**config.mk**
```make
export PLATFORM = asap7
export DESIGN_NAME = vending_machine
export DESIGN_NICKNAME = d
export VERILOG_FILES = /design/src/rtl/vending_pkg.sv /design/src/rtl/vending_machine.sv
export SDC_FILE = /design/constraint.sdc
export NUM_CORES = 1
export LEC_CHECK = 0
export BUFFER_PORTS_ARGS = -buffer_cell BUFx2_ASAP7_75t_R
export CORE_AREA = 2.5 2.5 6.6 6.8
export CORNER = WC
export DETAILED_ROUTE_END_ITERATION = 10
export DIE_AREA = 0 0 9.1 9.3
export SETUP_SLACK_MARGIN = 30.0
export SYNTH_ARGS = -nofsm -noshare
export SYNTH_HDL_FRONTEND = slang
export SYNTH_SLANG_ARGS = --single-unit
```
**constraint.sdc**
```tcl
# times in ps, capacitances in fF
create_clock -name clk -period 320 [get_ports clk]
set_input_delay 64 -clock clk [delete_from_list [all_inputs] [get_ports clk]]
set_output_delay 64 -clock clk [all_outputs]
set_load 5 [all_outputs]
```
**src/rtl/vending_pkg.sv**
```systemverilog
// Shared types and code constants for the 15-unit single-product coin acceptor.
package vending_pkg;

    typedef enum logic [1:0] {
        S0 = 2'd0,
        S1 = 2'd1,
        S2 = 2'd2
    } state_t;

    localparam logic [1:0] COIN_NONE = 2'd0;
    localparam logic [1:0] COIN_5    = 2'd1;
    localparam logic [1:0] COIN_10   = 2'd2;

    localparam logic [1:0] CHG_NONE  = 2'd0;
    localparam logic [1:0] CHG_5     = 2'd1;
    localparam logic [1:0] CHG_10    = 2'd2;

endpackage

```
**src/rtl/vending_machine.sv**
```systemverilog
// Coin acceptor: one coin code per clock, registered dispense pulse and change code.
//
// state | meaning
// S0    | no credit
// S1    | 5 units credited
// S2    | 10 units credited
module vending_machine
    import vending_pkg::*;
(
    input  logic       clk,
    input  logic       rst,
    input  logic [1:0] in,
    output logic       out,
    output logic [1:0] change
);

    state_t     state;
    state_t     nxt_state;
    logic       nxt_out;
    logic [1:0] nxt_change;

    always_ff @(posedge clk) begin
        if (rst) begin
            state  <= S0;
            out    <= 1'b0;
            change <= CHG_NONE;
        end else begin
            state  <= nxt_state;
            out    <= nxt_out;
            change <= nxt_change;
        end
    end

    // An empty coin slot while credit is held is a cancel and refunds the credit.
    always_comb begin
        nxt_state  = state;
        nxt_out    = 1'b0;
        nxt_change = CHG_NONE;
        case (state)
            S0: begin
                case (in)
                    COIN_NONE: nxt_state = S0;
                    COIN_5:    nxt_state = S1;
                    COIN_10:   nxt_state = S2;
                    default:   nxt_state = S0;
                endcase
            end
            S1: begin
                case (in)
                    COIN_NONE: begin
                        nxt_state  = S0;
                        nxt_change = CHG_5;
                    end
                    COIN_5:    nxt_state = S2;
                    COIN_10: begin
                        nxt_state = S0;
                        nxt_out   = 1'b1;
                    end
                    default:   nxt_state = S1;
                endcase
            end
            S2: begin
                case (in)
                    COIN_NONE: begin
                        nxt_state  = S0;
                        nxt_change = CHG_10;
                    end
                    COIN_5: begin
                        nxt_state = S0;
                        nxt_out   = 1'b1;
                    end
                    COIN_10: begin
                        nxt_state  = S0;
                        nxt_out    = 1'b1;
                        nxt_change = CHG_5;
                    end
                    default:   nxt_state = S2;
                endcase
            end
            default: begin
                nxt_state  = S0;
                nxt_out    = 1'b0;
                nxt_change = CHG_NONE;
            end
        endcase
    end

endmodule

```
; Word level (Yosys, flattened, before mapping)
; Cells that the tools add are included.
[classes]
n_eq_ne = 4
n_mux = 10
n_reduce_logical = 5
[ops]
columns = operator, n
row1 = 2-bit one-hot mux with 2 select lines, 4
row2 = 2-bit one-hot mux with 3 select lines, 1
row3 = 2-bit by 1-bit == test with 1-bit output (second input constant), 2
row4 = 2-bit == test (second input constant), 2
row5 = 2-bit zero test, 2
row6 = 2-bit OR reduction, 2
row7 = 1-bit two-way mux, 3
row8 = 3-bit OR reduction, 1
row9 = 2-bit two-way mux, 1
row10 = 1-bit one-hot mux with 2 select lines, 1
[word_totals]
ff_bits = 5
inputBits = 4
output_inout_bits = 3
elab_cells = 22

; Depth between registers and ports, before layout
; Gate-level depths: netlist of run 1.
[logic_depth]
ltp_word = 4
ltp_mapped = 5
depth_no_buf = 3

; Least setup slack after synthesis of run 1
; Ideal clock, no wire load.
[synth_timing]
kind = flip-flop to flip-flop
startpoint = reg state[1]
endpoint = reg change[0]
setup_ps = 26.8
t_arrival_ps = 232.1
t_required_ps = 293.2
path_slack_ps = 61.1
path_stages_with_launch = 5
path_buffers = 1
period_less_slack_ps = 258.9
path_cell_list = DFFHQNx1 -> INVx1 -> AND3x1 -> OA211x2 -> BUFx6f
[synth_between]
elab_chain_len = 2
word_cells_on_any_way = 3
classes_between = 2 x eq/ne / 1 x mux
[synth_lines]
columns = element, line
row1 = from (decl), vending_machine.sv:17  ; state_t state;
row2 = from (signal assigned), vending_machine.sv:28  ; state <= nxt_state;
row3 = 2-bit == test / 2-bit by 1-bit == test with 1-bit output (equally long branches), vending_machine.sv:39  ; case (state)
row4 = 2-bit one-hot mux with 2 select lines *, vending_machine.sv:39
row5 = to (signal assigned), vending_machine.sv:30  ; change <= nxt_change;
row6 = to (decl), vending_machine.sv:14  ; output logic [1:0] change
; Every way passes the cells marked *; elsewhere a longest branch is shown, timed or not.
; A chain may end at the register's enable or synchronous reset.

; Final worst setup path of run 1
[layout_timing]
startpoint = reg state[1]
endpoint = reg state[1]
[layout_between]
elab_chain_len = 2
word_cells_on_any_way = 4
classes_between = 2 x eq/ne / 1 x mux / 1 x reduce/logical
[layout_lines]
columns = element, line
row1 = "2-bit == test, or another cell as far along", vending_machine.sv:39
row2 = 2-bit one-hot mux with 3 select lines *, vending_machine.sv:39
; Marked as above.

==> qor.txt, run 1 <==
Outcome - finished clean
YS warnings - 1
Synth-to-Final Area Change - 33.5%
Hold Buf Count CTS - 0
Synth Area per Inst - 0.131 um^2
# rows - 15
Post-synthesis adder-cell area fraction - 0%
Final Skew - 2.88 ps
Maximum clock path buffer count - 2
Routed WL per cell - 1.00 um
Routed wl M4 - 13 um
Clock transition at the registers of the reported paths - 19 ps
Area fraction in and, or, nand and nor cells after synthesis - 23.8%
Cells after Synth - 30
Slew margin rel. - 71.3%
First-pass GRT wire length - 112 um
Cell Area, Synth - 3.92 um^2
Vias per inst - 3.72
Post-synth top area share - 37.2%
TritonCTS clock tree - built
Required time of the critical path - 355 ps
Critical Path Source - state[1]
Ratio of cells with drive above 1 in the final layout - 50.0%
Leading area contributor after synthesis - DFFHQNx1
Pwr Density - 6930 nW/um^2
Crit Path Class - flip-flop to flip-flop
Max Cap Viol - 0
Post-CTS sizing - 0
Finished Core Util - 31.9%
WL M3 - 23 um
Gpl congestion - 0.433
Final HPWL DP - 56.7 um
Syn nets - 34
Min cycle time layout - 257 ps
Final setup viols - 0
Synthesized flop and latch total - 5
Overall routing resource usage - 1.17%
Type of the worst min-delay path - primary input to flip-flop
DRT iter0 DRCs - 16
Die width - 9.10 um
Xor and xnor area share after synthesis - 8.92%
Fmax - 3890 MHz
Fill cells - 83
Compound-Gate Fraction of Synth Area - 11.2%
Min-delay src - rst
Final worst slack - 62.9 ps
Core area - 16.4 um^2
Worst r2r src - state[1]
Largest family of logic cells by synthesized area - simple AND/OR/NAND/NOR gates
Ant diodes - 0
Worst-Margin Slew - 91.9 ps
Worst vdd ir - 1440 uV
Crit path launch type - flip-flop
# DRC - 0
Worst skew pair latency - 52 ps
Total gr overflow - 0
CTS Buf Count - 3
Cell variety after synth - 13
Leak - 56.6 nW
Via count - 253
Wl on M2 - 25 um
Slew Limit Fails - 0
Largest net degree at the start of global routing - 9
RSZ-0062 raised after global routing - no
Drt first pass iters - 2
IO Count - 7
Area contributors post-synth - DFFHQNx1, AND4x2, XOR2x1
Final wirelength - 68 um
CTS Sinks - 5
Initial cell density of the core - 23.9%
Routed Antenna Nets - 0
Place WS - 56.1 ps
Endpoints failing hold - 0
Tcrit/Tclk final - 80.4%
CP max FO - 7
Die height - 9.30 um
Worst EP arrival - 293 ps
I/O Buffers - 6
Die area - 84.6 um^2
Root Buffer - BUFx2
Post-CTS setup buffer count - 0
Vias in the first global route - 249
Total power - 0.0000363 W
Nets - 43
Setup crit end kind - flip-flop
Register area share after synthesis - 37.2%
Final setup TNS - 0 ps
H-tree Lvls - 1
## area by class of cell
class / count / area, um^2 / share of cell area [%]
flip-flops and latches: 5 / 1.46 / 27.9
inverters: 9 / 0.452 / 8.64
clock buffers: 4 / 0.292 / 5.57
multi-input cells: 14 / 1.72 / 32.9
repair buffers: 6 / 0.437 / 8.36
well taps: 30 / 0.875 / 16.7
## cell usage in the layout, fill, tap and decap left out
master and instances:
BUFx2 10, INVx1 6, DFFHQNx1 5, AND4x2 3, AND3x1 3, INVx2 2, AND4x1 2, XOR2x1 2
INVx3 1, OA31x2 1, OA21x2 1, OR5x1 1, OA211x2 1
## cell usage after synthesis
cell      count
OA21x2        1
INVx1         6
OA211x2       1
INVx3         1
XOR2x1        2
AND3x1        3
DFFHQNx1      5
OR5x1         1
BUFx6f        2
AND4x2        3
AND4x1        2
OA31x2        1
INVx2         2
## metrics by stage
stage	instance area [um^2]	hold WS [ps]	cells
detailed placement	4.94	109	64
CTS	5.23	50.2	68
floorplan	3.92	69.3	30
global route	5.23	49.2	68
finish	5.23	51.3	68
global placement	4.94	108	64
## state kept, by name, summed over array words and instances, names as in the netlist
signal,count
out,1
change,2
state,2
## report_power, final
| part | switching [W] | total [W] | internal [W] |
|---|---|---|---|
| logic | 0.00000242 | 0.00000467 | 0.00000222 |
| registers | 0.000000670 | 0.0000161 | 0.0000154 |
| clock network | 0.00000576 | 0.0000155 | 0.00000973 |
## worst max-delay path, stage by stage, from the launching register on
cell and delay, ps:
DFFHQNx1 105, INVx1 37, AND4x2 56, OA31x2 42
## worst paths after layout
kind / end / slack [ps] / cells past startpoint
worst max-delay path: state[1] / 63 / 3
worst min-delay path: change[1] / 51 / 3
worst max register to register: state[1] / 63 / 3
worst min register to register: state[0] / 107 / 1
## logic make-up (layout without fill, tap and decap cells)
logic type | after synthesis | count (layout)
AO/OA/AOI/OAI | 3 | 3
buffers and inverters | 11 | 19
flip-flops | 5 | 5
XOR/XNOR | 2 | 2
AND/OR/NAND/NOR | 9 | 9
## routing by layer
layer / vias up / global-route usage [%] / part of all wire [%]
M1: 111 / - / -
M2: 119 / 2.25 / 37
M3: 17 / 1.39 / 34
M4: 6 / 1.29 / 19
M5: 0 / 1.10 / 8.8
M6: 0 / 0 / 0
M7: - / 0 / 0
No activity file was read; power rests on OpenSTA's default activity.
==> run 2: changes to the inputs <==
Clock period 320 ps to 252 ps, I/O delays scaled along.
==> run 2 against run 1 <==
Net effect: die area unchanged; largest cell class unchanged; highest routed layer unchanged; maximum frequency increased by 8.6%; first-iteration DRC count increased by 81%; clock skew is 0.44 ps lower; setup slack got worse by 48 ps.
==> qor.txt, run 2 (synthesized netlist as in run 1, its figures left out) <==
Min Hold Slack - 38.2 ps (was 51.3 ps)
CTS Sinks - 5 (unchanged)
TritonCTS clock tree - built (unchanged)
Leak - 64.7 nW (was 56.6 nW)
Die width - 9.10 um (unchanged)
Ant diodes - 0 (unchanged)
CP top delay family - flip-flops (unchanged)
Worst R2R End - state[1] (unchanged)
Register area - 1.46 um^2 (unchanged)
Final Skew - 2.44 ps (was 2.88 ps)
IO Count - 7 (unchanged)
Crit path launch type - flip-flop (unchanged)
Area of the multi-input gates - 1.72 um^2 (unchanged)
Worst EP arrival - 270 ps (was 293 ps)
Tcrit/Tclk final - 94.0% (was 80.4%)
Reg power frac - 42.7% (was 44.4%)
Drt first pass iters - 2 (unchanged)
Vias per inst - 3.80 (was 3.72)
Largest net degree at the start of global routing - 9 (unchanged)
Clock transition at the registers of the reported paths - 19 ps (about the same)
Slew Limit Fails - 0 (unchanged)
Most frequent cells in the layout - BUFx2, INVx1, DFFHQNx1, BUFx3 (was BUFx2, INVx1, DFFHQNx1)
Worst r2r src - state[0] (was state[1])
Min-delay src - rst (unchanged)
Sw Share - 24.4% (about the same)
CP Cell Sequence - INVx2, AND4x1, OA31x2 (was INVx1, AND4x2, OA31x2)
Combinational Power Share - 15.3% (was 12.9%)
Setup crit end kind - flip-flop (unchanged)
Critical Path Max Stage Delay - 101 ps (was 105 ps)
Hold path cells - 3 (unchanged)
Final setup viols - 0 (unchanged)
Synth-to-Final Area Change - 40.9% (was 33.5%)
Fmax - 4220 MHz (was 3890 MHz)
Final setup TNS - 0 ps (unchanged)
Worst vdd ir - 1960 uV (was 1440 uV)
Min cycle time layout - 237 ps (was 257 ps)
First-pass GRT wire length - 112 um (unchanged)
Worst-Margin Slew - 71.9 ps (was 91.9 ps)
Critical Path Slowest Stage Cell - DFFHQNx1 (unchanged)
Routed Antenna Nets - 0 (unchanged)
Stages on worst setup path - 3 (unchanged)
DP Cell Count - 66 (was 64)
Required time of the critical path - 285 ps (was 355 ps)
Pwr Density - 8500 nW/um^2 (was 6930 nW/um^2)
Die area - 84.6 um^2 (unchanged)
Largest regs - change x2, state x2, out x1 (unchanged)
# rows - 15 (unchanged)
Gpl congestion - 0.434 (was 0.433)
DRT iter0 DRCs - 29 (was 16)
Routed WL per cell - 1.00 um (unchanged)
Outcome - finished clean (unchanged)
Fin cells - 71 (was 68)
Hold Path End - change[1] (unchanged)
Slew margin rel. - 77.5% (was 71.3%)
Internal power - 0.0000355 W (was 0.0000274 W)
Final wirelength - 71 um (was 68 um)
RSZ-0062 raised after global routing - yes (was no)
Critical path buffers and inverters - 1 (unchanged)
Maximum clock path buffer count - 2 (unchanged)
Final HPWL DP - 57.4 um (was 56.7 um)
CP max FO - 5 (was 7)
Finished Core Util - 33.7% (was 31.9%)
Overall routing resource usage - 1.18% (was 1.17%)
Core area - 16.4 um^2 (unchanged)
Worst skew pair latency - 52 ps (about the same)
Clk pwr share - 41.9% (was 42.7%)
Most common cell after layout, fill and taps aside - BUFx2 (unchanged)
Initial cell density of the core - 23.9% (unchanged)
# DRC - 0 (unchanged)
Type of the worst min-delay path - primary input to flip-flop (unchanged)
Register-to-register setup slack - 15 ps (was 63 ps)
Ratio of cells with drive above 1 in the final layout - 53.7% (was 50.0%)
Die height - 9.30 um (unchanged)
Nets - 46 (was 43)
Root Buffer - BUFx2 (unchanged)
NetSw - 0.0000114 W (was 0.00000885 W)
H-tree Lvls - 1 (unchanged)
Crit Path Class - flip-flop to flip-flop (unchanged)
CTS Buf Count - 3 (unchanged)
Final instance area - 5.53 um^2 (was 5.23 um^2)
Endpoints failing hold - 0 (unchanged)
Via count - 270 (was 253)
I/O Buffers - 6 (unchanged)
Total gr overflow - 0 (unchanged)
Vias in the first global route - 246 (was 249)
Max Cap Viol - 0 (unchanged)
Cell Area, Placed - 5.09 um^2 (was 4.94 um^2)
Fill cells - 93 (was 83)
R2R cell count - 3 (unchanged)
Hold Buf Count CTS - 0 (unchanged)
run 2: per-stage QoR:
stage	setup slack, ps	total power [W]
floorplan	-4.99	0.0000259
global placement	0.757	0.0000273
detailed placement	0.392	0.0000273
CTS	14.4	0.0000474
global route	8.80	0.0000490
finish	15.2	0.0000470
run 2: power groups by stage:
stage,Combinational [W],Sequential (W),Clock (W)
detailed placement,0.00000670,0.0000206,0
finish,0.00000720,0.0000201,0.0000197
CTS,0.00000724,0.0000201,0.0000201
global placement,0.00000662,0.0000207,0
floorplan,0.00000506,0.0000209,0
global route,0.00000754,0.0000201,0.0000214
run 2: cell type report:
| type | instances | share of cell area (%) |
|---|---|---|
| Timing Repair Buffer | 9 | 13.2 |
| Clock buffer | 4 | 5.28 |
| Multi-Input combinational cell | 14 | 31.1 |
| Sequential cell | 5 | 26.4 |
| Inverter | 9 | 8.18 |
| Tap cell | 30 | 15.8 |
run 2: repair_timing:
action                                  CTS  global route
gates resized for setup                   4             0
endpoints found under the setup margin    7             8
pin swaps                                 1             3
setup buffers                             1             0
run 2: worst max-delay path by stage:
stage	startpoint	to	slack (ps)
after floorplan	state[1]	change[0]	-5
after global placement	state[0]	change[0]	0.8
after detailed placement	state[0]	change[0]	0.4
after CTS	state[0]	state[1]	14
after global routing	state[0]	state[1]	9
final	state[0]	state[1]	15
run 2: worst reg2reg max path: stages, from the launching register on:
cell,delay [ps]
DFFHQNx1,101
INVx2,28
AND4x1,49
OA31x2,41
run 2: metal layers:
metal | track usage, % | wire length (um) | share of wire [%]
M7 | 0 | 0 | 0
M6 | 0 | 0 | 0
M5 | 0.860 | 3 | 4.2
M4 | 1.44 | 14 | 20
M3 | 1.11 | 21 | 30
M2 | 2.72 | 32 | 45
==> run 3: changes to the inputs <==
Settings changed: SETUP_SLACK_MARGIN 30.0 to default.
==> run 3 against run 2 <==
Net effect: cell count fell by 1.4%; worst hold slack improved by 0.51 ps; clock power barely moved; first-iteration DRC count fell by 45%; sequential power barely moved; critical path depth did not move.
==> qor.txt, run 3 (synthesized netlist as in run 1, its figures left out) <==
Post-CTS setup buffer count - 0 (was 1)
Min cycle time layout - 242 ps (was 237 ps)
Final setup viols - 0 (unchanged)
Cell Area, Placed - 5.09 um^2 (unchanged)
Die width - 9.10 um (unchanged)
Area of the multi-input gates - 1.72 um^2 (unchanged)
# rows - 15 (unchanged)
CP max FO - 4 (was 5)
Final wirelength - 72 um (was 71 um)
Vias in the first global route - 239 (was 246)
Drt first pass iters - 2 (unchanged)
Root Buffer - BUFx2 (unchanged)
Fill cells - 84 (was 93)
Setup crit end kind - flip-flop (unchanged)
Overall routing resource usage - 1.21% (was 1.18%)
Crit Path Class - flip-flop to flip-flop (unchanged)
Ratio of cells with drive above 1 in the final layout - 52.5% (was 53.7%)
Endpoints failing hold - 0 (unchanged)
Vias per inst - 3.76 (was 3.80)
Hold Buf Count CTS - 0 (unchanged)
Most frequent cells in the layout - BUFx2, INVx1, DFFHQNx1 (was BUFx2, INVx1, DFFHQNx1, BUFx3)
Max Cap Viol - 0 (unchanged)
Largest net degree at the start of global routing - 9 (unchanged)
Final HPWL DP - 59.9 um (was 57.4 um)
Ant diodes - 0 (unchanged)
Fmax - 4130 MHz (was 4220 MHz)
Worst EP arrival - 276 ps (was 270 ps)
Die height - 9.30 um (unchanged)
RSZ-0062 raised after global routing - no (was yes)
Outcome - finished clean (unchanged)
Initial cell density of the core - 23.9% (unchanged)
CP Cell Sequence - BUFx2, XOR2x1, AND4x1 (was INVx2, AND4x1, OA31x2)
Nets - 45 (was 46)
Final Skew - 2.24 ps (was 2.44 ps)
Crit path launch type - flip-flop (unchanged)
I/O Buffers - 6 (unchanged)
Total gr overflow - 0 (unchanged)
Largest regs - change x2, state x2, out x1 (unchanged)
Via count - 263 (was 270)
Type of the worst min-delay path - primary input to flip-flop (unchanged)
Die area - 84.6 um^2 (unchanged)
Required time of the critical path - 286 ps (was 285 ps)
Routed Antenna Nets - 0 (unchanged)
Register area - 1.46 um^2 (unchanged)
Leak - 59.1 nW (was 64.7 nW)
Gpl congestion - 0.434 (about the same)
TritonCTS clock tree - built (unchanged)
# DRC - 0 (unchanged)
Maximum clock path buffer count - 2 (unchanged)
Worst skew pair latency - 52 ps (about the same)
Routed WL per cell - 1.03 um (was 1.00 um)
Tcrit/Tclk final - 96.1% (was 94.0%)
Most common cell after layout, fill and taps aside - BUFx2 (unchanged)
CTS Sinks - 5 (unchanged)
IO Count - 7 (unchanged)
Worst-Margin Slew - 66.3 ps (was 71.9 ps)
First-pass GRT wire length - 114 um (was 112 um)
Finished Core Util - 32.8% (was 33.7%)
DRT iter0 DRCs - 16 (was 29)
Core area - 16.4 um^2 (unchanged)
Slew Limit Fails - 0 (unchanged)
Pwr Density - 8650 nW/um^2 (was 8500 nW/um^2)
Critical Path Slowest Stage Cell - DFFHQNx1 (unchanged)
Slew margin rel. - 79.3% (was 77.5%)
Final instance area - 5.38 um^2 (was 5.53 um^2)
Synth-to-Final Area Change - 37.2% (was 40.9%)
Worst vdd ir - 1800 uV (was 1960 uV)
Critical Path Max Stage Delay - 97 ps (was 101 ps)
Post-CTS sizing - 0 (was 4)
CTS Buf Count - 3 (unchanged)
Clock transition at the registers of the reported paths - 18 ps (was 19 ps)
H-tree Lvls - 1 (unchanged)
run 3: worst paths after layout:
check                                 end  slack, ps  cells past startpoint  startpoint
worst max register to register   state[0]         10                      3    state[0]
worst min-delay path            change[1]         39                      3         rst
worst min register to register   state[0]        124                      2    state[1]
worst max-delay path             state[0]         10                      3    state[0]
run 3: power breakdown:
group	internal (W)	switching, W
Combinational	0.00000316	0.00000360
Sequential	0.0000196	0.000000460
Clock	0.0000124	0.00000733
Total	0.0000351	0.0000114
run 3: per-layer routing:
layer	routed length, um	part of all wire [%]	track usage [%]	up-vias
M1	-	-	-	115
M2	31	43	2.55	130
M3	24	33	1.25	14
M4	15	21	1.59	4
M5	1	1.4	0.860	0
M6	0	0	0	0
M7	0	0	0	-
run 3: layout make-up:
class                           count  share of cell area, %
Inverter                            9                   8.40
Timing Repair Buffer                8                   10.8
Sequential cell                     5                   27.1
Tap cell                           30                   16.3
Multi-Input combinational cell     14                   32.0
Clock buffer                        4                   5.42
run 3: critical path, delay by kind of cell, from the launching register on:
| kind | cells | cell delay [ps] |
|---|---|---|
| AND/OR/NAND/NOR | 1 | 47 |
| buffers and inverters | 1 | 48 |
| flip-flops | 1 | 97 |
| XOR/XNOR | 1 | 32 |
run 3: through the flow:
step / setup WS [ps] / hold WS, ps / instances / TNS, ps / total power (W)
global placement: 8.25 / 96.6 / 66 / 0 / 0.0000273
finish: 9.88 / 38.7 / 70 / 0 / 0.0000465
global route: 4.06 / 36.7 / 70 / 0 / 0.0000486
CTS: 11.0 / 38.2 / 70 / 0 / 0.0000469
floorplan: -4.99 / 55.7 / 30 / -4.99 / 0.0000259
detailed placement: 5.86 / 96.5 / 66 / 0 / 0.0000274
